This design was run with modified .lib files in place of the original ASAP7 PDK's. Gate delays, capacitances and power were changed (see the excerpt below), so these are not the results of the original ASAP7. The PDK's .lef, .gds and wire RC files are unchanged.

--- config.mk ---
export PLATFORM = asap7
export DESIGN_NAME = zhiwen_trigger_flat
export DESIGN_NICKNAME = d
export VERILOG_FILES = /design/src/rtl/zhiwen_trigger_if.sv /design/src/rtl/zhiwen_trigger.sv /design/src/flat_wrapper.sv
export SDC_FILE = /design/constraint.sdc
export NUM_CORES = 1
export LEC_CHECK = 0
export BUFFER_PORTS_ARGS = -buffer_cell BUFx4_ASAP7_75t_R
export CORE_ASPECT_RATIO = 1.25
export CORE_MARGIN = 0.75
export CORE_UTILIZATION = 50
export CORNER = TC
export DETAILED_ROUTE_END_ITERATION = 12
export PLACE_DENSITY = 0.69
export SYNTH_ARGS = -nofsm -noshare
export SYNTH_HDL_FRONTEND = slang
export SYNTH_SLANG_ARGS = --single-unit
export TC_NLDM_LIB_FILES = /design/modified/asap7sc7p5t_AO_RVT_TT_nldm_211120.lib /design/modified/asap7sc7p5t_INVBUF_RVT_TT_nldm_220122.lib /design/modified/asap7sc7p5t_OA_RVT_TT_nldm_211120.lib /design/modified/asap7sc7p5t_SIMPLE_RVT_TT_nldm_211120.lib /design/modified/asap7sc7p5t_SEQ_RVT_TT_nldm_220123.lib
--- constraint.sdc ---
# times in ps, capacitances in fF
create_clock -name clk -period 443 [get_ports clk]
set_input_delay 22.15 -clock clk [delete_from_list [all_inputs] [get_ports clk]]
set_output_delay 22.15 -clock clk [all_outputs]
set_load 0.5 [all_outputs]
--- src/rtl/zhiwen_trigger_if.sv ---
// Bundle of the touch/control inputs and transmit-path outputs of zhiwen_trigger.
// The master modport is the side that drives the sensor, control and ack levels.
// The slave modport is the trigger itself.
interface zhiwen_trigger_if #(
    parameter int RETRY_W = 2
);
    logic               chumo;
    logic               over_all;
    logic               zhongzhi;
    logic               tx_ack;
    logic               tx_en;
    logic               busy;
    logic               fail;
    logic [RETRY_W-1:0] retry_cnt;

    modport master (
        output chumo, over_all, zhongzhi, tx_ack,
        input  tx_en, busy, fail, retry_cnt
    );

    modport slave (
        input  chumo, over_all, zhongzhi, tx_ack,
        output tx_en, busy, fail, retry_cnt
    );
endinterface

--- src/rtl/zhiwen_trigger.sv ---
// zhiwen_trigger: fingerprint-capture trigger.
// - A touch level is synchronized and must be held for SETTLE_CYC cycles.
// - tx_en is then raised toward the UART command sender until tx_ack arrives.
// - Each attempt times out after TIMEOUT_CYC cycles.
// Optional macro ZHIWEN_RETRY_EN: when defined, up to MAX_RETRY attempts are
// made, separated by a one-cycle gap. When undefined, the first timeout is
// terminal and retry_cnt stays 0.
//
// state  | meaning
// IDLE   | waiting for a synchronized touch
// SETTLE | touch held, counting hold time
// SEND   | tx_en high, waiting for tx_ack or timeout
// GAP    | one low cycle between attempts
// DONE   | send acknowledged, waiting for finger release
// FAIL   | all attempts timed out, waiting for finger release
// FORCE  | zhongzhi forcing tx_en high
module zhiwen_trigger #(
    parameter int SETTLE_CYC  = 50_000_000,
    parameter int TIMEOUT_CYC = 25_000_000,
    parameter int CNT_W       = 26,
    parameter int MAX_RETRY   = 3,
    parameter int RETRY_W     = 2
) (
    input  logic             clk,
    input  logic             rst,
    zhiwen_trigger_if.slave  bus
);

    typedef enum logic [2:0] {
        ST_IDLE   = 3'd0,
        ST_SETTLE = 3'd1,
        ST_SEND   = 3'd2,
        ST_GAP    = 3'd3,
        ST_DONE   = 3'd4,
        ST_FAIL   = 3'd5,
        ST_FORCE  = 3'd6
    } state_t;

`ifdef ZHIWEN_RETRY_EN
    localparam int unsigned LAST_TRY = MAX_RETRY - 1;
`else
    // MAX_RETRY has no effect here: the first timeout is always the last one.
    localparam int unsigned LAST_TRY = 0 * MAX_RETRY;
`endif

    localparam logic [CNT_W-1:0]   SETTLE_LAST  = CNT_W'(SETTLE_CYC - 1);
    localparam logic [CNT_W-1:0]   TIMEOUT_LAST = CNT_W'(TIMEOUT_CYC - 1);
    localparam logic [RETRY_W-1:0] RETRY_LAST   = RETRY_W'(LAST_TRY);

    state_t             state_q, state_d;
    logic [CNT_W-1:0]   cnt_q, cnt_d;
    logic [RETRY_W-1:0] retry_q, retry_d;
    logic               sync1_q, chumo_s_q;
    logic               tx_en_q, tx_en_d;
    logic               busy_q, busy_d;
    logic               fail_q, fail_d;

    // State register, counters, synchronizer and registered outputs.
    always_ff @(posedge clk or posedge rst) begin
        if (rst) begin
            state_q   <= ST_IDLE;
            cnt_q     <= '0;
            retry_q   <= '0;
            sync1_q   <= 1'b0;
            chumo_s_q <= 1'b0;
            tx_en_q   <= 1'b0;
            busy_q    <= 1'b0;
            fail_q    <= 1'b0;
        end else begin
            state_q   <= state_d;
            cnt_q     <= cnt_d;
            retry_q   <= retry_d;
            sync1_q   <= bus.chumo;
            chumo_s_q <= sync1_q;
            tx_en_q   <= tx_en_d;
            busy_q    <= busy_d;
            fail_q    <= fail_d;
        end
    end

    // Next state and counters: zhongzhi beats over_all, which beats the sequence.
    always_comb begin
        state_d = state_q;
        cnt_d   = cnt_q;
        retry_d = retry_q;
        if (bus.zhongzhi) begin
            state_d = ST_FORCE;
            cnt_d   = '0;
        end else if (bus.over_all) begin
            state_d = ST_IDLE;
            cnt_d   = '0;
        end else begin
            case (state_q)
                ST_IDLE: begin
                    cnt_d = '0;
                    if (chumo_s_q) begin
                        state_d = ST_SETTLE;
                        retry_d = '0;
                    end
                end
                ST_SETTLE: begin
                    if (!chumo_s_q) begin
                        state_d = ST_IDLE;
                        cnt_d   = '0;
                    end else if (cnt_q == SETTLE_LAST) begin
                        state_d = ST_SEND;
                        cnt_d   = '0;
                    end else begin
                        cnt_d = cnt_q + CNT_W'(1);
                    end
                end
                ST_SEND: begin
                    // An ack on the timeout cycle still counts as success.
                    if (bus.tx_ack) begin
                        state_d = ST_DONE;
                        cnt_d   = '0;
                    end else if (cnt_q == TIMEOUT_LAST) begin
                        cnt_d = '0;
                        if (retry_q == RETRY_LAST) begin
                            state_d = ST_FAIL;
                        end else begin
                            state_d = ST_GAP;
                            retry_d = retry_q + RETRY_W'(1);
                        end
                    end else begin
                        cnt_d = cnt_q + CNT_W'(1);
                    end
                end
                ST_GAP: begin
                    state_d = ST_SEND;
                    cnt_d   = '0;
                end
                ST_DONE, ST_FAIL: begin
                    cnt_d = '0;
                    if (!chumo_s_q) begin
                        state_d = ST_IDLE;
                    end
                end
                ST_FORCE: begin
                    state_d = ST_IDLE;
                    cnt_d   = '0;
                end
                default: begin
                    state_d = ST_IDLE;
                    cnt_d   = '0;
                end
            endcase
        end
    end

    // Outputs decoded from the upcoming state so they register on the same edge.
    always_comb begin
        tx_en_d = (state_d == ST_SEND) || (state_d == ST_FORCE);
        busy_d  = (state_d == ST_SETTLE) || (state_d == ST_SEND) || (state_d == ST_GAP);
        fail_d  = fail_q;
        if (state_d == ST_FAIL) begin
            fail_d = 1'b1;
        end else if ((state_q == ST_IDLE) && (state_d == ST_SETTLE)) begin
            fail_d = 1'b0;
        end
    end

    assign bus.tx_en     = tx_en_q;
    assign bus.busy      = busy_q;
    assign bus.fail      = fail_q;
    assign bus.retry_cnt = retry_q;

endmodule

--- src/flat_wrapper.sv ---
// flat-port wrapper written by rule: the top's interface ports become plain ports
module zhiwen_trigger_flat 
#(
    parameter int SETTLE_CYC  = 50_000_000,
    parameter int TIMEOUT_CYC = 25_000_000,
    parameter int CNT_W       = 26,
    parameter int MAX_RETRY   = 3,
    parameter int RETRY_W     = 2
)
  (clk, rst, bus_chumo, bus_over_all, bus_zhongzhi, bus_tx_ack, bus_tx_en, bus_busy, bus_fail, bus_retry_cnt);
  zhiwen_trigger_if #(.RETRY_W(RETRY_W)) bus_i ();
  input  logic clk;
  input  logic rst;
  input wire logic [$bits(bus_i.chumo)-1:0] bus_chumo;
  input wire logic [$bits(bus_i.over_all)-1:0] bus_over_all;
  input wire logic [$bits(bus_i.zhongzhi)-1:0] bus_zhongzhi;
  input wire logic [$bits(bus_i.tx_ack)-1:0] bus_tx_ack;
  output wire logic [$bits(bus_i.tx_en)-1:0] bus_tx_en;
  output wire logic [$bits(bus_i.busy)-1:0] bus_busy;
  output wire logic [$bits(bus_i.fail)-1:0] bus_fail;
  output wire logic [$bits(bus_i.retry_cnt)-1:0] bus_retry_cnt;
  assign bus_i.chumo = bus_chumo;
  assign bus_i.over_all = bus_over_all;
  assign bus_i.zhongzhi = bus_zhongzhi;
  assign bus_i.tx_ack = bus_tx_ack;
  assign bus_tx_en = bus_i.tx_en;
  assign bus_busy = bus_i.busy;
  assign bus_fail = bus_i.fail;
  assign bus_retry_cnt = bus_i.retry_cnt;
  zhiwen_trigger #(.SETTLE_CYC(SETTLE_CYC), .TIMEOUT_CYC(TIMEOUT_CYC), .CNT_W(CNT_W), .MAX_RETRY(MAX_RETRY), .RETRY_W(RETRY_W)) u_core (.clk(clk), .rst(rst), .bus(bus_i));
endmodule
--- asap7_excerpts/config.mk ---
# Some lines of asap7/config.mk
# The design's config.mk overrides what is set with ?=.
export DONT_USE_CELLS          = *x1p*_ASAP7* *xp*_ASAP7*
export DONT_USE_CELLS          += SDF* ICG*
export IO_PLACER_H             ?= M4
export IO_PLACER_V             ?= M5
export PLACE_DENSITY ?= 0.60
export MIN_ROUTING_LAYER       ?= M2
export MIN_CLK_ROUTING_LAYER   ?= M4
export MAX_ROUTING_LAYER       ?= M7
--- asap7_excerpts/tech.lef ---
# Some lines of asap7/lef/asap7_tech_1x_201209.lef
LAYER M2
  TYPE ROUTING ;
  DIRECTION HORIZONTAL ;
  WIDTH 0.018 ;
  PITCH 0.045 0.036 ;
END M2
LAYER M3
  TYPE ROUTING ;
  DIRECTION VERTICAL ;
  PITCH 0.036 ;
  WIDTH 0.018 ;
END M3
LAYER M4
  TYPE ROUTING ;
  DIRECTION HORIZONTAL ;
  PITCH 0.048 ;
  WIDTH 0.024 ;
END M4
LAYER M5
  TYPE ROUTING ;
  DIRECTION VERTICAL ;
  PITCH 0.048 ;
  WIDTH 0.024 ;
END M5
LAYER M6
  TYPE ROUTING ;
  DIRECTION HORIZONTAL ;
  PITCH 0.064 ;
  WIDTH 0.032 ;
END M6
LAYER M7
  TYPE ROUTING ;
  DIRECTION VERTICAL ;
  PITCH 0.064 ;
  WIDTH 0.032 ;
  TYPE ROUTING ;
  DIRECTION VERTICAL ;
END M7
# Some lines of asap7/lef/asap7sc7p5t_28_R_1x_220121a.lef
SITE asap7sc7p5t
  CLASS CORE ;
  SIZE 0.054 BY 0.270 ;
END asap7sc7p5t
--- asap7_excerpts/setRC.tcl ---
# Some lines of asap7/setRC.tcl
# Resistance in kohm and capacitance in fF, per um of wire. Final timing uses extracted values instead.
set_layer_rc -layer M2 -resistance 4.62311E-02 -capacitance 1.84542E-01
set_layer_rc -layer M3 -resistance 3.63251E-02 -capacitance 1.53955E-01
set_layer_rc -layer M4 -resistance 2.03083E-02 -capacitance 1.89434E-01
set_layer_rc -layer M5 -resistance 1.93005E-02 -capacitance 1.71593E-01
set_layer_rc -layer M6 -resistance 1.18619E-02 -capacitance 1.76146E-01
set_layer_rc -layer M7 -resistance 1.25311E-02 -capacitance 1.47030E-01
set_wire_rc -signal -resistance 3.23151E-02 -capacitance 1.73323E-01
set_wire_rc -clock -resistance 5.13971E-02 -capacitance 1.44549E-01
--- asap7_excerpts/modified/cells.lib ---
/* Modified .lib (not the original ASAP7 values) */
/* An excerpt, not the whole library; the values are the modified ones that the flow read. It holds,
   for a selection of cell families, the type with the most total area after synthesis (run 1). Some
   cells of the worst setup path after layout (run 1) are included. Delay tables are given for some
   arcs of that path, cut to the rows and columns near its slews and loads. Where several tables fit
   an arc's edges, the slowest sets its delay; tables that set no delay on this path are left out.
   Further tables are examples, with their first few index points only. Units and nominal
   conditions, the same in each file, are given once. Everything else is left out. */
/* /design/modified/asap7sc7p5t_AO_RVT_TT_nldm_211120.lib (modified) */
library (asap7sc7p5t_AO_RVT_TT_nldm_211120) {
  delay_model : table_lookup;
  capacitive_load_unit (1,ff);
  leakage_power_unit : "1pW";
  time_unit : "1ps";
  voltage_unit : "1V";
  input_threshold_pct_fall : 50;
  input_threshold_pct_rise : 50;
  nom_voltage : 0.7;
  output_threshold_pct_fall : 50;
  output_threshold_pct_rise : 50;
  slew_lower_threshold_pct_fall : 10;
  slew_lower_threshold_pct_rise : 10;
  slew_upper_threshold_pct_fall : 90;
  slew_upper_threshold_pct_rise : 90;
  lu_table_template (delay_template_7x7_x1) {
    variable_1 : input_net_transition;
    variable_2 : total_output_net_capacitance;
  }
  cell (AO21x1_ASAP7_75t_R) {
    area : 0.08748;
    leakage_power () {
      value : 107.986;
    }
    pin (Y) {
      direction : output;
      function : "(A1 * A2) + (B)";
      max_capacitance : 46.08;
      timing () {
        related_pin : "A1";
        timing_sense : positive_unate;
        timing_type : combinational;
        cell_rise (delay_template_7x7_x1) {
          index_1 ("5, 10, 20");
          index_2 ("0.72, 1.44, 2.88");
          values ( \
            "20.5308, 24.5604, 31.8827", \
            "21.895, 25.9227, 33.2383", \
            "24.4009, 28.4328, 35.7633" \
          );
        }
      }
    }
    pin (A1) {
      direction : input;
      capacitance : 0.539344;
      rise_capacitance : 0.539344;
      fall_capacitance : 0.531055;
    }
    pin (A2) {
      direction : input;
      capacitance : 0.552919;
      rise_capacitance : 0.552919;
      fall_capacitance : 0.552522;
    }
    pin (B) {
      direction : input;
      capacitance : 0.553615;
      rise_capacitance : 0.547575;
      fall_capacitance : 0.553615;
    }
  }
}
/* /design/modified/asap7sc7p5t_INVBUF_RVT_TT_nldm_220122.lib (modified) */
library (asap7sc7p5t_INVBUF_RVT_TT_nldm_211120) {
  lu_table_template (delay_template_7x7_x1) {
    variable_1 : input_net_transition;
    variable_2 : total_output_net_capacitance;
  }
  cell (BUFx2_ASAP7_75t_R) {
    area : 0.0729;
    leakage_power () {
      value : 122.783;
    }
    pin (Y) {
      direction : output;
      function : "A";
      max_capacitance : 92.16;
      timing () {
        related_pin : "A";
        timing_sense : positive_unate;
        timing_type : combinational;
        cell_rise (delay_template_7x7_x1) {
          index_1 ("5, 10, 20");
          index_2 ("1.44, 2.88");
          values ( \
            "22.1094, 26.4382", \
            "24.4303, 28.6681", \
            "28.6479, 32.9143" \
          );
        }
      }
    }
    pin (A) {
      direction : input;
      capacitance : 0.55565;
      rise_capacitance : 0.55565;
      fall_capacitance : 0.555599;
    }
  }
  cell (INVx1_ASAP7_75t_R) {
    area : 0.04374;
    leakage_power () {
      value : 63.4369;
    }
    pin (Y) {
      direction : output;
      function : "!A";
      max_capacitance : 46.08;
      timing () {
        related_pin : "A";
        timing_sense : negative_unate;
        timing_type : combinational;
        cell_rise (delay_template_7x7_x1) {
          index_1 ("5, 10, 20");
          index_2 ("0.72, 1.44");
          values ( \
            "6.28551, 8.95554", \
            "7.91642, 10.5705", \
            "10.5498, 13.8944" \
          );
        }
      }
    }
    pin (A) {
      direction : input;
      capacitance : 0.564134;
      rise_capacitance : 0.564134;
      fall_capacitance : 0.563879;
    }
  }
}
/* /design/modified/asap7sc7p5t_OA_RVT_TT_nldm_211120.lib (modified) */
library (asap7sc7p5t_OA_RVT_TT_nldm_211120) {
  lu_table_template (delay_template_7x7_x1) {
    variable_1 : input_net_transition;
    variable_2 : total_output_net_capacitance;
  }
  cell (OAI21x1_ASAP7_75t_R) {
    area : 0.11664;
    leakage_power () {
      value : 106.465;
    }
    pin (Y) {
      direction : output;
      function : "(!A1 * !A2) + (!B)";
      max_capacitance : 46.08;
      timing () {
        related_pin : "A1";
        timing_sense : negative_unate;
        timing_type : combinational;
        cell_rise (delay_template_7x7_x1) {
          index_1 ("5, 10");
          index_2 ("0.72, 1.44, 2.88");
          values ( \
            "13.4311, 17.1358, 24.4884", \
            "15.4032, 19.1451, 26.5441" \
          );
        }
      }
    }
    pin (A1) {
      direction : input;
      capacitance : 1.23476;
      rise_capacitance : 1.23476;
      fall_capacitance : 1.21773;
    }
    pin (A2) {
      direction : input;
      capacitance : 1.05727;
      rise_capacitance : 1.05727;
      fall_capacitance : 1.05719;
    }
    pin (B) {
      direction : input;
      capacitance : 1.38827;
      rise_capacitance : 1.38589;
      fall_capacitance : 1.38827;
    }
  }
}
/* /design/modified/asap7sc7p5t_SIMPLE_RVT_TT_nldm_211120.lib (modified) */
library (asap7sc7p5t_SIMPLE_RVT_TT_nldm_211120) {
  lu_table_template (delay_template_7x7_x1) {
    variable_1 : input_net_transition;
    variable_2 : total_output_net_capacitance;
  }
  power_lut_template (power_template_7x7_x1) {
    variable_1 : input_transition_time;
    variable_2 : total_output_net_capacitance;
  }
  cell (AND2x2_ASAP7_75t_R) {
    area : 0.08748;
    pin (Y) {
      direction : output;
      function : "(A * B)";
      max_capacitance : 92.16;
      timing () {
        related_pin : "B";
        timing_sense : positive_unate;
        timing_type : combinational;
        cell_rise (delay_template_7x7_x1) {
          index_1 ("5, 10");
          index_2 ("1.44, 2.88");
          values ( \
            "21.52, 25.5297", \
            "23.3566, 27.3586" \
          );
        }
      }
    }
    pin (A) {
      direction : input;
      capacitance : 0.541325;
      rise_capacitance : 0.541325;
      fall_capacitance : 0.526515;
    }
    pin (B) {
      direction : input;
      capacitance : 0.589481;
      rise_capacitance : 0.589148;
      fall_capacitance : 0.589481;
    }
  }
  cell (AND3x1_ASAP7_75t_R) {
    area : 0.08748;
    leakage_power () {
      value : 147.11;
    }
    pin (Y) {
      direction : output;
      function : "(A * B * C)";
      max_capacitance : 46.08;
      internal_power () {
        related_pin : "C";
        rise_power (power_template_7x7_x1) {
          index_1 ("5, 10");
          index_2 ("0.72, 1.44, 2.88");
          values ( \
            "0.129802, 0.135464, 0.14155", \
            "0.125534, 0.130937, 0.137059" \
          );
        }
      }
    }
    pin (A) {
      direction : input;
      capacitance : 0.660526;
      rise_capacitance : 0.659794;
      fall_capacitance : 0.660526;
    }
    pin (B) {
      direction : input;
      capacitance : 0.619377;
      rise_capacitance : 0.619377;
      fall_capacitance : 0.606033;
    }
    pin (C) {
      direction : input;
      capacitance : 0.618565;
      rise_capacitance : 0.618565;
      fall_capacitance : 0.60399;
    }
  }
  cell (NAND2x1_ASAP7_75t_R) {
    area : 0.08748;
    leakage_power () {
      value : 135.941;
    }
    pin (Y) {
      direction : output;
      function : "(!A) + (!B)";
      max_capacitance : 46.08;
      timing () {
        related_pin : "A";
        timing_sense : negative_unate;
        timing_type : combinational;
        cell_rise (delay_template_7x7_x1) {
          index_1 ("5, 10, 20");
          index_2 ("0.72, 1.44");
          values ( \
            "8.40545, 10.8065", \
            "9.79493, 12.2747", \
            "12.7581, 15.1911" \
          );
        }
      }
      internal_power () {
        related_pin : "B";
        rise_power (power_template_7x7_x1) {
          index_1 ("5, 10, 20");
          index_2 ("0.72, 1.44, 2.88");
          values ( \
            "0.269514, 0.280235, 0.288918", \
            "0.258911, 0.267311, 0.277027", \
            "0.248422, 0.254813, 0.264495" \
          );
        }
      }
    }
    pin (A) {
      direction : input;
      capacitance : 0.881263;
      rise_capacitance : 0.881263;
      fall_capacitance : 0.849034;
    }
    pin (B) {
      direction : input;
      capacitance : 0.881395;
      rise_capacitance : 0.88007;
      fall_capacitance : 0.881395;
    }
  }
  cell (NOR3x1_ASAP7_75t_R) {
    area : 0.16038;
    leakage_power () {
      value : 133.034;
    }
    pin (Y) {
      direction : output;
      function : "(!A * !B * !C)";
      max_capacitance : 46.08;
      timing () {
        related_pin : "A";
        timing_sense : negative_unate;
        timing_type : combinational;
        cell_rise (delay_template_7x7_x1) {
          index_1 ("5, 10, 20");
          index_2 ("0.72, 1.44, 2.88");
          values ( \
            "10.7211, 14.2168, 21.007", \
            "12.2968, 15.8894, 22.6292", \
            "15.1011, 19.2326, 26.0011" \
          );
        }
      }
    }
    pin (A) {
      direction : input;
      capacitance : 1.47374;
      rise_capacitance : 1.47374;
      fall_capacitance : 1.47029;
    }
    pin (B) {
      direction : input;
      capacitance : 1.4316;
      rise_capacitance : 1.37421;
      fall_capacitance : 1.4316;
    }
    pin (C) {
      direction : input;
      capacitance : 1.38342;
      rise_capacitance : 1.31998;
      fall_capacitance : 1.38342;
    }
  }
  cell (OR3x1_ASAP7_75t_R) {
    area : 0.08748;
    leakage_power () {
      value : 125.459;
    }
    pin (Y) {
      direction : output;
      function : "(A) + (B) + (C)";
      max_capacitance : 46.08;
      timing () {
        related_pin : "C";
        timing_sense : positive_unate;
        timing_type : combinational;
        cell_fall (delay_template_7x7_x1) {
          index_1 ("20, 40, 80");
          index_2 ("5.76, 11.52, 23.04");
          values ( \
            "57.6028, 79.2254, 121.543", \
            "61.8237, 83.4911, 125.786", \
            "68.4006, 90.1898, 132.555" \
          );
        }
      }
    }
    pin (A) {
      direction : input;
      capacitance : 0.520528;
      rise_capacitance : 0.520528;
      fall_capacitance : 0.518683;
    }
    pin (B) {
      direction : input;
      capacitance : 0.486695;
      rise_capacitance : 0.476734;
      fall_capacitance : 0.486695;
    }
    pin (C) {
      direction : input;
      capacitance : 0.486946;
      rise_capacitance : 0.476056;
      fall_capacitance : 0.486946;
    }
  }
  cell (OR5x1_ASAP7_75t_R) {
    area : 0.11664;
    pin (Y) {
      direction : output;
      function : "(A) + (B) + (C) + (D) + (E)";
      max_capacitance : 46.08;
      timing () {
        related_pin : "D";
        timing_sense : positive_unate;
        timing_type : combinational;
        cell_fall (delay_template_7x7_x1) {
          index_1 ("20, 40, 80");
          index_2 ("1.44, 2.88, 5.76");
          values ( \
            "59.181, 67.4062, 80.8057", \
            "63.2067, 71.4076, 84.8089", \
            "69.5077, 77.8988, 91.4497" \
          );
        }
      }
      timing () {
        related_pin : "E";
        timing_sense : positive_unate;
        timing_type : combinational;
        cell_fall (delay_template_7x7_x1) {
          index_1 ("20, 40");
          index_2 ("0.72, 1.44");
          values ( \
            "54.7087, 59.8232", \
            "58.3593, 63.4893" \
          );
        }
      }
    }
    pin (A) {
      direction : input;
      capacitance : 0.454662;
      rise_capacitance : 0.454662;
      fall_capacitance : 0.453461;
    }
    pin (B) {
      direction : input;
      capacitance : 0.413307;
      rise_capacitance : 0.403177;
      fall_capacitance : 0.413307;
    }
    pin (C) {
      direction : input;
      capacitance : 0.411845;
      rise_capacitance : 0.401425;
      fall_capacitance : 0.411845;
    }
    pin (D) {
      direction : input;
      capacitance : 0.4124;
      rise_capacitance : 0.402196;
      fall_capacitance : 0.4124;
    }
    pin (E) {
      direction : input;
      capacitance : 0.445231;
      rise_capacitance : 0.434288;
      fall_capacitance : 0.445231;
    }
  }
  cell (TIEHIx1_ASAP7_75t_R) {
    area : 0.04374;
    leakage_power () {
      value : 0.982053;
    }
    pin (H) {
      direction : output;
      function : "1";
    }
  }
  cell (XOR2x2_ASAP7_75t_R) {
    area : 0.16038;
    leakage_power () {
      value : 308.691;
    }
    pin (Y) {
      direction : output;
      function : "(A * !B) + (!A * B)";
      max_capacitance : 92.16;
      timing () {
        related_pin : "B";
        timing_sense : negative_unate;
        timing_type : combinational;
        when : "A";
        cell_rise (delay_template_7x7_x1) {
          index_1 ("20, 40");
          index_2 ("1.44, 2.88");
          values ( \
            "37.362, 41.1142", \
            "43.1795, 46.9969" \
          );
        }
      }
    }
    pin (A) {
      direction : input;
      capacitance : 1.02213;
      rise_capacitance : 0.931453;
      fall_capacitance : 1.02213;
    }
    pin (B) {
      direction : input;
      capacitance : 1.07895;
      rise_capacitance : 1.07895;
      fall_capacitance : 1.07041;
    }
  }
}
/* /design/modified/asap7sc7p5t_SEQ_RVT_TT_nldm_220123.lib (modified) */
library (asap7sc7p5t_SEQ_RVT_TT_nldm_220123) {
  lu_table_template (delay_template_7x7) {
    variable_1 : input_net_transition;
    variable_2 : total_output_net_capacitance;
  }
  power_lut_template (passive_power_template_7x1) {
    variable_1 : input_transition_time;
  }
  cell (DFFASRHQNx1_ASAP7_75t_R) {
    area : 0.37908;
    leakage_power () {
      value : 343.38;
    }
    pin (QN) {
      direction : output;
      function : "IQN";
      max_capacitance : 46.08;
      timing () {
        related_pin : "CLK";
        timing_sense : non_unate;
        timing_type : rising_edge;
        cell_fall (delay_template_7x7) {
          index_1 ("20, 40, 80");
          index_2 ("2.88, 5.76");
          values ( \
            "57.845, 68.5902", \
            "62.3791, 73.1275", \
            "68.9558, 79.7071" \
          );
        }
      }
    }
    pin (CLK) {
      direction : input;
      capacitance : 0.495302;
      rise_capacitance : 0.495302;
      fall_capacitance : 0.493373;
      internal_power () {
        when : "(!D * !RESETN * !SETN * !QN)";
        rise_power (passive_power_template_7x1) {
          index_1 ("5, 10, 20");
          values ( \
            "0.229632, 0.227133, 0.222936" \
          );
        }
      }
    }
    pin (D) {
      direction : input;
      capacitance : 0.600997;
      rise_capacitance : 0.600997;
      fall_capacitance : 0.597868;
    }
    pin (RESETN) {
      direction : input;
      capacitance : 0.791575;
      rise_capacitance : 0.791575;
      fall_capacitance : 0.788937;
    }
    pin (SETN) {
      direction : input;
      capacitance : 1.15501;
      rise_capacitance : 1.15265;
      fall_capacitance : 1.15501;
    }
    ff (IQN,IQNN) {
      clear : "!SETN";
      clocked_on : "CLK";
      next_state : "!D";
      preset : "!RESETN";
    }
  }
}
(results with the modified .lib)
### Word level (Yosys, flattened, before mapping)

Index checks and enable logic that the tools add are counted.

| word-level totals | value |
|---|---|
| flip-flop bits (word level) | 36 |

| operators by class | value |
|---|---|
| equal/unequal tests | 16 |
| bitwise operators | 2 |
| reduce and logical (&&, ||, !) cells | 10 |
| add/sub/neg operators | 2 |
| muxes and demuxes | 24 |

Operator list:

| kind | number |
|---|---|
| 26-bit 2-to-1 mux | 6 |
| 26-bit one-hot mux with 2 select lines | 1 |
| 3-bit 2-to-1 mux | 9 |
| 26-bit by 1-bit adder with 26-bit output, second input constant | 1 |
| 26-bit by 25-bit == test with 1-bit output, second input constant | 1 |
| 26-bit == test, second input constant | 1 |
| 3-bit one-hot mux with 5 select lines | 1 |
| 3-bit by 2-bit == test with 1-bit output, second input constant | 4 |
| 3-bit == test, second input constant | 4 |
| 2-bit 2-to-1 mux | 4 |
| 7-bit AND reduction | 1 |
| 3-bit by 1-bit == test with 1-bit output, second input constant | 2 |
| 2-bit by 1-bit != test with 1-bit output, second input constant | 2 |
| 2-bit != test, second input constant | 2 |
| 2-bit one-hot mux with 2 select lines | 1 |
| 2-bit nonzero test | 2 |
| 3-bit logical NOT | 1 |
| 1-bit logical OR | 3 |
| 2-bit by 1-bit adder with 2-bit output, second input constant | 1 |
| 2-bit logical NOT | 1 |
| 1-bit 2-to-1 mux | 2 |
| 1-bit inverter | 2 |
| 2-bit OR reduction | 1 |
| 1-bit logical AND | 1 |

### Logic depth before layout (Yosys ltp)

Gate-level depths: netlist (run 1).

| depth | value |
|---|---|
| depth in word-level cells | 11 |
| mapped depth | 8 |

### Worst setup path before layout (run 1)

OpenSTA, ideal clock, no wires.

| timing | value |
|---|---|
| kind | reg2reg |
| start point | register u_core.cnt_q[0] |
| end point | register u_core.cnt_q[19] |
| data arrival time | 387.6 ps |
| path slack | 40.1 ps |
| cell stages (with the launch flop) | 9 |
| clock period less this slack | 402.9 ps |
| path buffers | 2 |
| cells stage by stage | DFFASRHQNx1 BUFx6f OR5x1 OR5x1 OR3x1 BUFx3 OR4x1 XOR2x2 AND2x2 |

| on the way | value |
|---|---|
| cells in the longest elaborated chain, start to end | 6 |
| elaborated cells between the ends (all ways) | 10 |
| classes of those cells | add/sub (1); eq/ne (2); mux (7) |

RTL lines:

| element | line | text |
|---|---|---|
| from (decl) | zhiwen_trigger.sv:51 | `logic [CNT_W-1:0] cnt_q, cnt_d;` |
| from (signal assigned) | zhiwen_trigger.sv:71 | `cnt_q <= cnt_d;` |
| 26-bit by 1-bit adder with 26-bit output, or another cell as far along | zhiwen_trigger.sv:109, zhiwen_trigger.sv:126 |  |
| 26-bit 2-to-1 mux, on equally long branches | zhiwen_trigger.sv:117, zhiwen_trigger.sv:105 |  |
| 26-bit 2-to-1 mux, on equally long branches | zhiwen_trigger.sv:114, zhiwen_trigger.sv:102 |  |
| 26-bit one-hot mux with 2 select lines (*) | zhiwen_trigger.sv:93 | `case (state_q)` |
| 26-bit 2-to-1 mux (*) | zhiwen_trigger.sv:89 | `end else if (bus.over_all) begin` |
| 26-bit 2-to-1 mux (*) | zhiwen_trigger.sv:86 | `if (bus.zhongzhi) begin` |
| named net u_core.cnt_d[19] | zhiwen_trigger.sv:51 |  |

The timed path passes the listed nets; every way through them passes the cells marked *.
A chain may end at the register's enable or synchronous reset.

### Final worst setup path (run 1)

| timing | value |
|---|---|
| start point | register u_core.cnt_q[4] |
| end point | register u_core.cnt_q[19] |

The elaborated chain is that of the path after synthesis.

### Cells and area after synthesis (run 1), for the excerpt's cell types

Cells by type:

| cell | number | area (um^2) |
|---|---|---|
| DFFASRHQNx1 | 36 | 13.647 |
| NAND2x1 | 24 | 2.100 |
| AND3x1 | 20 | 1.750 |
| OR3x1 | 14 | 1.225 |
| OAI21x1 | 8 | 0.933 |
| XOR2x2 | 5 | 0.802 |
| AND2x2 | 9 | 0.787 |
| INVx1 | 18 | 0.787 |
| OR5x1 | 5 | 0.583 |
| BUFx2 | 7 | 0.510 |
| NOR3x1 | 3 | 0.481 |
| AO21x1 | 3 | 0.262 |
| TIEHIx1 | 1 | 0.044 |
| other types (17) | 46 | 5.045 |
| total | 199 | 28.956 |

### Worst setup path after layout (run 1), arc by arc

Loads are pin plus wire capacitance. Wire resistance can move a delay away from a plain table lookup.

| launch | value |
|---|---|
| kind | reg2reg |
| launch clock arrival | 70.7 ps |

Arcs:

| cell | timing arc | transitions | input wire delay (ps) | input transition (ps) | fanout | load (fF) | arc delay (ps) |
|---|---|---|---|---|---|---|---|
| DFFASRHQNx1 | CLK to QN | rise to fall | 0.0 | 47.3 | 4 | 4.19 | 68.4 |
| OR5x1 | E to Y | fall to fall | 0.2 | 38.8 | 2 | 1.34 | 62.5 |
| OR5x1 | D to Y | fall to fall | 0.1 | 23.6 | 5 | 3.58 | 71.2 |
| OR3x1 | C to Y | fall to fall | 0.5 | 42.7 | 8 | 6.11 | 63.1 |
| OR4x1 | D to Y | fall to fall | 1.0 | 56.0 | 3 | 3.01 | 63.4 |
| XOR2x2 | B to Y | fall to rise | 0.2 | 34.7 | 1 | 0.60 | 39.4 |
| AND2x2 | B to Y | rise to rise | 0.0 | 9.3 | 1 | 0.63 | 20.9 |

| at the end point | value |
|---|---|
| data arrival time | 461.5 ps |
| required time | 500.8 ps |
| path slack | 39.2 ps |

(results with the modified .lib)
==> run summary, run 1 <==
outcome - completed
worst-case clock skew - 7.385 ps
delay of the slowest cell on the worst path - 71 ps
Clock Root Buffer - BUFx2
Final ANT Viol Nets - 0
worst setup path class - flip-flop to flip-flop
Post-DP HPWL - 346.1 µm
busiest metal layer after global routing - M2
PostCTS Resize Cnt - 0
most frequent cells after synthesis - DFFASRHQNx1 (36), NAND2x1 (24), AND3x1 (20)
Final Hold Vio Count - 0
Global Route M3 Usage - 15.91%
Detailed Route Iter0 Violations - 69
FF-to-FF Start - u_core.cnt_q[4]$_DFF_PP0_
average wire per standard cell - 1.468 µm
die extent in y - 10.01 µm
M2 routing resource usage after global routing - 16.16%
total negative slack - 0 ps
wire length of the first global-routing pass - 788 µm
clock tree from TritonCTS - built
fin crit share - 91.15%
Primary FF master, synth - DFFASRHQNx1
kind of end point of the critical path - flip-flop
depth of the most critical reg-to-reg path - 6
end of the worst register-to-register path - u_core.cnt_q[19]$_DFF_PP0_
Top cell by count, worst path - OR5x1
Congestion Overflow GR - 0
post-route cell area - 34.34 µm²
clk buf depth - 2
fin crit period - 403.8 ps
register share of total power - 37.7%
number of vias in the routed layout - 1,914
type of element launching the critical path - flip-flop
initial core utilization - 51.25%
average vias per placed instance - 6.096
post-synthesis register bit count - 36
Port Buf Inserts - 10
final cell count without fillers - 314
Worst Path Required - 501 ps
number of standard cells after synthesis - 199
Sink Count - 36
slew at the pin closest to its max-slew limit - 196.7 ps
Clock H-tree levels - 2
placed instance area - 33.24 µm²
pin count of the biggest net entering global routing - 26
post-synthesis cell type count - 30
synthesized area per cell - 0.1455 µm²
net switching fraction of the power - 33.62%
power dissipated by switching net loads - 0.04583 mW
IR drop worst, VDD - 1.519 mV
top-level port count - 11
share of cells above drive strength 1 - 22.62%
Nets - 258
setup repair after global routing missed its margin - false
Inserted Diodes - 0
die outline width - 8.306 µm
top cell type by total area after synthesis - DFFASRHQNx1
Slew Limit Headroom - 38.54%
M4 layer usage reported by global route - 2.021%
Remaining DRCs - 0
number of endpoints failing setup at the final stage - 0
first-pass iteration count of the detailed router - 2
Slew Viols, Final - 0
highest achievable clock rate - 2477 MHz
CP max stage cell - OR5x1
Internal Power - 0.09044 mW
sequential cell area fraction in the yosys report - 47.13%
weighted congestion reported at the end of routability-driven placement - 0.5361
clock transition at the registers of the reported paths - 47 ps
dominant cell by count in the synthesized netlist - DFFASRHQNx1
number of buffers inserted during clock tree synthesis - 5
type of the tightest min-delay check - input pin to flip-flop
Clock power frac - 49.1%
Critical Path, Cell by Cell - OR5x1 -> OR5x1 -> OR3x1 -> OR4x1 -> XOR2x2 -> AND2x2
part of the power in combinational logic - 13.2%
Critical Path Sink - u_core.cnt_q[19]$_DFF_PP0_
Synth-to-Final Area Change - 18.58%
Syn. warnings - 1
source-to-sink clock delay at the later pin of the worst-skew pair - 71 ps
placed cell count - 304
standby leakage power - 27.71 nW
setup slack of the worst register-to-register path - 39 ps
Max Cap Viol - 0
final routed wirelength across all metal layers - 461 µm
Post-Syn Area - 28.96 µm²
biggest fanout along the worst timing path - 8
share of flip-flops with an asynchronous set or reset - 100.0%
Yosys top cell area share - 47.13%
cell types occupying the most area after synthesis - DFFASRHQNx1 (47%), NAND2x1 (7.3%), AND3x1 (6.0%)
total die area - 83.13 µm²
critical path arrival - 462 ps
global-route total usage across every layer - 7.494%
Core Footprint - 56.50 µm²
power density cells - 3970 nW/µm²
via count of the first global-routing pass - 1,816
floorplan row count - 31
worst setup path startpoint - u_core.cnt_q[4]$_DFF_PP0_
-- sequential cells by signal, indices dropped and copies added, names as in the netlist --
signal,flops
u_core.chumo_s_q,1
u_core.bus.retry_cnt,2
u_core.sync1_q,1
u_core.cnt_q,26
u_core.bus.fail,1
u_core.bus.tx_en,1
u_core.state_q,3
u_core.bus.busy,1
-- through the flow --
stage | total power [mW] | util, % | hold slack [ps] | setup slack, ps
after CTS | 0.1372 | 60.77 | 3.499 | 41.45
final | 0.1363 | 60.77 | 5.691 | 39.21
after floorplan | 0.06669 | - | 13.85 | 40.07
after global routing | 0.1412 | 60.77 | 3.186 | 29.90
after detailed placement | 0.07086 | 58.84 | 38.17 | 49.25
after global placement | 0.07085 | 58.84 | 37.33 | 51.36
-- power by group through the flow --
stage / registers (mW) / logic, mW / clock network, mW
2_1_floorplan: 0.0524 / 0.0143 / 0
3_3_place_gp: 0.0534 / 0.0175 / 0
3_5_place_dp: 0.0534 / 0.0175 / 0
4_1_cts: 0.0514 / 0.0180 / 0.0678
5_1_grt: 0.0515 / 0.0192 / 0.0705
6_report: 0.0514 / 0.0180 / 0.0669
-- metal layers --
layer	up-vias	wire length [µm]
M2	1080	170
M3	67	251
M7	-	0
M1	753	-
M6	0	0
M4	14	31
M5	0	8
-- timing repair --
action / 4_1_cts / 5_1_grt
setup buffers: 0 / 0
hold buffers: 3 / 0
hold endpoints to repair: 4 / 0
-- how the worst min path moves through the flow --
stage | startpoint | end | slack [ps] | cells after the start
floorplan | bus_chumo | u_core.sync1_q$_DFF_PP0_ | 14 | 0
global placement | u_core.sync1_q$_DFF_PP0_ | u_core.chumo_s_q$_DFF_PP0_ | 37 | 1
detailed placement | u_core.sync1_q$_DFF_PP0_ | u_core.chumo_s_q$_DFF_PP0_ | 38 | 1
CTS | bus_zhongzhi | u_core.state_q[1]$_DFF_PP0_ | 3 | 4
global route | bus_zhongzhi | u_core.state_q[1]$_DFF_PP0_ | 3 | 4
finish | bus_zhongzhi | u_core.state_q[1]$_DFF_PP0_ | 6 | 4
-- kinds of logic after synthesis --
logic type | count (synthesis) | synth area share [%]
AO/OA/AOI/OAI | 21 | 8.459
XOR/XNOR | 6 | 3.323
buffers and inverters | 27 | 5.287
flip-flops | 36 | 47.13
other | 1 | 0.1511
AND/OR/NAND/NOR | 108 | 35.65
-- layout make-up --
| class | count | area, µm² |
|---|---|---|
| Inverter | 18 | 0.7873 |
| Tap cell | 62 | 1.808 |
| Clock buffer | 6 | 0.8019 |
| Multi-Input combinational cell | 135 | 13.73 |
| Fill cell | 321 | 22.16 |
| Tie cell | 36 | 1.575 |
| Clock inverter | 1 | 0.07290 |
| Sequential cell | 36 | 13.65 |
| Timing Repair Buffer | 20 | 1.910 |
-- cell usage in the layout (no fill, tap or decap), drive strengths merged --
cell type / n
NOR3: 3
XOR2: 5
OR5: 5
NOR2: 4
AND4: 4
AND2: 10
OAI21: 8
AOI21: 1
AOI221: 1
AOI22: 1
AO21: 3
OA21: 3
OR2: 9
OR3: 14
AO32: 2
NAND3: 3
INV: 19
BUF: 26
AND3: 21
AO22: 1
DFFASRHQN: 36
OA211: 1
NAND2: 24
OR4: 11
XNOR2: 1
TIEHI: 36
-- worst max-delay path: cells and delay by family, from the launching register on --
kind	cells	cell delay (ps)
flip-flops	1	68
AND/OR/NAND/NOR	5	281
XOR/XNOR	1	39
No activity file was read; power rests on OpenSTA's default activity.
==> run 2, diff against run 1 <==
clock period = 440 ps   (was 443 ps; I/O delays follow)
(results with the modified .lib)
==> run summary, run 2 (synthesis results as in run 1) <==
die extent in y - 10.01 µm
Global Route M3 Usage - 16.64%
PostCTS Resize Cnt - 0
Clock H-tree levels - 2
number of endpoints failing setup at the final stage - 0
M4 routed wirelength - 27 µm
source-to-sink clock delay at the later pin of the worst-skew pair - 70 ps
final worst setup slack - 30.50 ps
fin crit period - 409.5 ps
Post-CTS Repair Setup Buffers - 0
clock transition at the registers of the reported paths - 44 ps
global-route total usage across every layer - 7.529%
Sink Count - 36
Max Cap Viol - 0
average vias per placed instance - 6.026
Core Footprint - 56.50 µm²
critical path arrival - 465 ps
worst setup path startpoint - u_core.cnt_q[1]$_DFF_PP0_
Synth-to-Final Area Change - 16.82%
pin count of the biggest net entering global routing - 27
clock tree from TritonCTS - built
total die area - 83.13 µm²
number of vias in the routed layout - 1,880
power density cells - 3561 nW/µm²
highest achievable clock rate - 2442 MHz
IR drop worst, VDD - 0.9840 mV
type of the tightest min-delay check - input pin to flip-flop
type of element launching the critical path - flip-flop
initial core utilization - 51.25%
share of cells above drive strength 1 - 22.00%
M4 layer usage reported by global route - 1.971%
worst setup path class - flip-flop to flip-flop
busiest metal layer after global routing - M3
weighted congestion reported at the end of routability-driven placement - 0.5340
worst-case clock skew - 6.328 ps
Slew Viols, Final - 0
Port Buf Inserts - 10
Remaining DRCs - 0
total negative slack - 0 ps
outcome - completed
standby leakage power - 26.80 nW
fin crit share - 93.07%
Slew Limit Headroom - 31.95%
top-level port count - 11
M2 routing resource usage after global routing - 15.68%
post-placement setup slack - 38.73 ps
Clock Root Buffer - BUFx2
setup repair after global routing missed its margin - false
Inserted Diodes - 0
hold bufs inserted after CTS - 3
startpoint of the tightest hold check path - bus_zhongzhi
Post-DP HPWL - 337.4 µm
average wire per standard cell - 1.458 µm
amount of wire on M3 after detailed routing - 256 µm
die outline width - 8.306 µm
floorplan row count - 31
register bank with the most flops - u_core.cnt_q
Nets - 255
Worst Path Required - 496 ps
slew at the pin closest to its max-slew limit - 217.8 ps
Final ANT Viol Nets - 0
first-pass iteration count of the detailed router - 2
Filler cells - 315
flip-flop count of the largest register after layout - 26
biggest fanout along the worst timing path - 8
Detailed Route Iter0 Violations - 51
via count of the first global-routing pass - 1,877
final routed wirelength across all metal layers - 455 µm
Congestion Overflow GR - 0
wire length of the first global-routing pass - 796 µm
clk buf depth - 2
FF-to-FF Start - u_core.cnt_q[1]$_DFF_PP0_
Final Hold Vio Count - 0
Overall Power - 0.1205 mW
kind of end point of the critical path - flip-flop
top library cells by usage in the layout, fill and taps aside - DFFASRHQNx1 (36), TIEHIx1 (36), NAND2x1 (24)
M2 routed wirelength after detailed routing - 165 µm
number of buffers inserted during clock tree synthesis - 5
run 2: cell count changes in the layout (fill, tap and decap cells not counted):
cell,previous run,this run
BUFx24,1,0
BUFx3,6,3
BUFx4f,0,1
INVx3,1,2
run 2: final cells by class:
class                      instances  area [µm²]  area share (%)
tap                               62       1.808           5.345
sequential                        36       13.65           40.34
inverter                          18      0.7873           2.328
tie                               36       1.575           4.655
multi-input combinational        135       13.73           40.60
clock buffer                       6      0.4811           1.422
timing repair buffer              17       1.648           4.871
clock inverter                     2      0.1458          0.4310
run 2: routing by layer:
metal	part of all wire (%)	vias to the layer above
M7	0	-
M6	0	0
M5	1.5	0
M4	5.9	8
M3	56	72
M2	36	1052
M1	-	748
run 2: stage by stage:
stage / instance area (µm²) / util, % / hold slack [ps] / instances
after floorplan: 30.49 / - / 13.70 / 234
after global placement: 32.98 / 58.37 / 37.25 / 301
after detailed placement: 32.98 / 58.37 / 37.78 / 301
after CTS: 33.83 / 59.87 / 4.780 / 312
after global routing: 33.83 / 59.87 / 1.979 / 312
final: 33.83 / 59.87 / 6.355 / 312
run 2: critical path: stages, from the launching register on:
cell         delay (ps)
DFFASRHQNx1          73
OR5x1                72
OR5x1                64
OR3x1                60
OR4x1                64
XOR2x2               40
AND2x2               21
run 2: worst paths after layout:
check	endpoint	slack [ps]	depth (start not counted)
worst min register to register	u_core.chumo_s_q$_DFF_PP0_	35	1
worst max register to register	u_core.cnt_q[19]$_DFF_PP0_	31	6
min in group asynchronous	u_core.bus.retry_cnt[1]$_DFFE_PP0P_	21	2
worst min-delay path	u_core.state_q[1]$_DFF_PP0_	6	4
max in group asynchronous	u_core.cnt_q[21]$_DFF_PP0_	303	3
worst max-delay path	u_core.cnt_q[19]$_DFF_PP0_	31	6
run 2: where the power goes:
part	switching, mW	total (mW)	internal [mW]
Sequential	0.00182	0.0517	0.0499
Combinational	0.0103	0.0179	0.00761
Clock	0.0333	0.0508	0.0175
Total	0.0454	0.120	0.0750
==> run 3, diff against run 2 <==
--- a/config.mk
+++ b/config.mk
@@ -10,6 +10,6 @@
 export CORE_MARGIN = 0.75
-export CORE_UTILIZATION = 50
+export CORE_UTILIZATION = 53
 export CORNER = TC
 export DETAILED_ROUTE_END_ITERATION = 12
-export PLACE_DENSITY = 0.69
+export PLACE_DENSITY = 0.73
 export SYNTH_ARGS = -nofsm -noshare
==> constraint.sdc (replaced) <==
# times in ps, capacitances in fF
create_clock -name clk -period 440 [get_ports clk]
set_input_delay 88 -clock clk [delete_from_list [all_inputs] [get_ports clk]]
set_output_delay 88 -clock clk [all_outputs]
set_load 0.5 [all_outputs]
(results with the modified .lib)
==> run summary, run 3 (synthesis results as in run 1) <==
Core Footprint - 53.36 µm²
setup repair after global routing missed its margin - false
hold bufs inserted after CTS - 0
initial core utilization - 54.26%
part of the power in combinational logic - 14.4%
Clock H-tree levels - 2
clk buf depth - 2
FF-to-FF Start - u_core.cnt_q[0]$_DFF_PP0_
clock tree from TritonCTS - built
share of cells above drive strength 1 - 21.05%
weighted congestion reported at the end of routability-driven placement - 0.5077
Port Buf Inserts - 10
Post-DP HPWL - 337.8 µm
critical path arrival - 461 ps
global-route total usage across every layer - 7.527%
Min Hold Slack - 29.56 ps
Synth-to-Final Area Change - 15.66%
Worst Path Required - 496 ps
Internal Power - 0.07469 mW
outcome - completed
worst-case clock skew - 7.366 ps
Inserted Diodes - 0
Overall Power - 0.1203 mW
kind of end point of the critical path - flip-flop
pin count of the biggest net entering global routing - 37
IR drop worst, VDD - 1.155 mV
floorplan row count - 30
total negative slack - 0 ps
source-to-sink clock delay at the later pin of the worst-skew pair - 71 ps
post-placement setup slack - 45.26 ps
total die area - 79.20 µm²
power dissipated by switching net loads - 0.04558 mW
Nets - 252
die extent in y - 9.764 µm
highest achievable clock rate - 2471 MHz
Max Cap Viol - 0
Final Hold Vio Count - 0
clock transition at the registers of the reported paths - 45 ps
worst setup path class - flip-flop to flip-flop
biggest fanout along the worst timing path - 8
average wire per standard cell - 1.476 µm
power density cells - 3592 nW/µm²
Final ANT Viol Nets - 0
slew at the pin closest to its max-slew limit - 149.2 ps
Detailed Route Iter0 Violations - 37
first-pass iteration count of the detailed router - 2
fin crit share - 91.97%
number of vias in the routed layout - 1,884
Post-CTS Repair Setup Buffers - 0
Sink Count - 36
Slew Limit Headroom - 53.39%
net switching fraction of the power - 37.89%
standby leakage power - 26.43 nW
worst setup path startpoint - u_core.cnt_q[0]$_DFF_PP0_
Clock Root Buffer - BUFx2
type of element launching the critical path - flip-flop
die outline width - 8.111 µm
number of buffers inserted during clock tree synthesis - 5
final routed wirelength across all metal layers - 453 µm
placed instance area - 32.86 µm²
fin crit period - 404.7 ps
post-route cell area - 33.49 µm²
number of endpoints failing setup at the final stage - 0
top-level port count - 11
Slew Viols, Final - 0
Congestion Overflow GR - 0
Filler cells - 294
flip-flop count of the largest register after layout - 26
register share of total power - 43.0%
type of the tightest min-delay check - input pin to flip-flop
Clock power frac - 42.6%
via count of the first global-routing pass - 1,726
final worst setup slack - 35.35 ps
Remaining DRCs - 0
top library cells by usage in the layout, fill and taps aside - DFFASRHQNx1 (36), TIEHIx1 (36), NAND2x1 (24)
startpoint of the tightest hold check path - bus_chumo
register bank with the most flops - u_core.cnt_q
PostCTS Resize Cnt - 0
average vias per placed instance - 6.137
wire length of the first global-routing pass - 763 µm
run 3: worst paths after layout:
kind / to / slack [ps] / cells after the start
min in group asynchronous: u_core.chumo_s_q$_DFF_PP0_ / 82 / 3
setup reg to reg: u_core.cnt_q[24]$_DFF_PP0_ / 35 / 6
setup / recovery: u_core.cnt_q[24]$_DFF_PP0_ / 35 / 6
hold / removal: u_core.sync1_q$_DFF_PP0_ / 30 / 1
max in group asynchronous: u_core.cnt_q[23]$_DFF_PP0_ / 321 / 3
hold reg to reg: u_core.chumo_s_q$_DFF_PP0_ / 36 / 1
run 3: critical path, stage by stage, from the launching register on:
cell and delay, ps:
DFFASRHQNx1 75, OR5x1 70, OR5x1 62, OR3x1 59
OR4x1 66, XNOR2x2 37, AND2x4 20
run 3: through the flow:
step,cells,util [%]
2_1_floorplan,234,-
3_3_place_gp,299,61.58
4_1_cts,307,62.76
5_1_grt,307,62.76
6_report,307,62.76
3_5_place_dp,299,61.58
run 3: power by group through the flow:
stage	Sequential, mW	Combinational (mW)	Clock (mW)
floorplan	0.0528	0.0144	0
global placement	0.0537	0.0173	0
detailed placement	0.0537	0.0173	0
CTS	0.0517	0.0174	0.0522
global route	0.0519	0.0185	0.0556
finish	0.0517	0.0174	0.0512
run 3: cell type report:
cell class / instances / area [µm²] / share of cell area [%]
Timing Repair Buffer: 14 / 1.371 / 4.092
Clock buffer: 6 / 0.4811 / 1.437
Inverter: 18 / 0.7873 / 2.351
Sequential cell: 36 / 13.65 / 40.75
Multi-Input combinational cell: 135 / 13.73 / 41.01
Clock inverter: 2 / 0.1458 / 0.4353
Tap cell: 60 / 1.750 / 5.224
Tie cell: 36 / 1.575 / 4.702
run 3: metal layers:
layer / vias to the layer above / wire length [µm] / track usage [%]
M6: 0 / 0 / 0
M1: 742 / - / -
M3: 77 / 253 / 16.47
M5: 0 / 9 / 2.572
M7: - / 0 / 0
M4: 10 / 28 / 2.296
M2: 1055 / 161 / 15.23
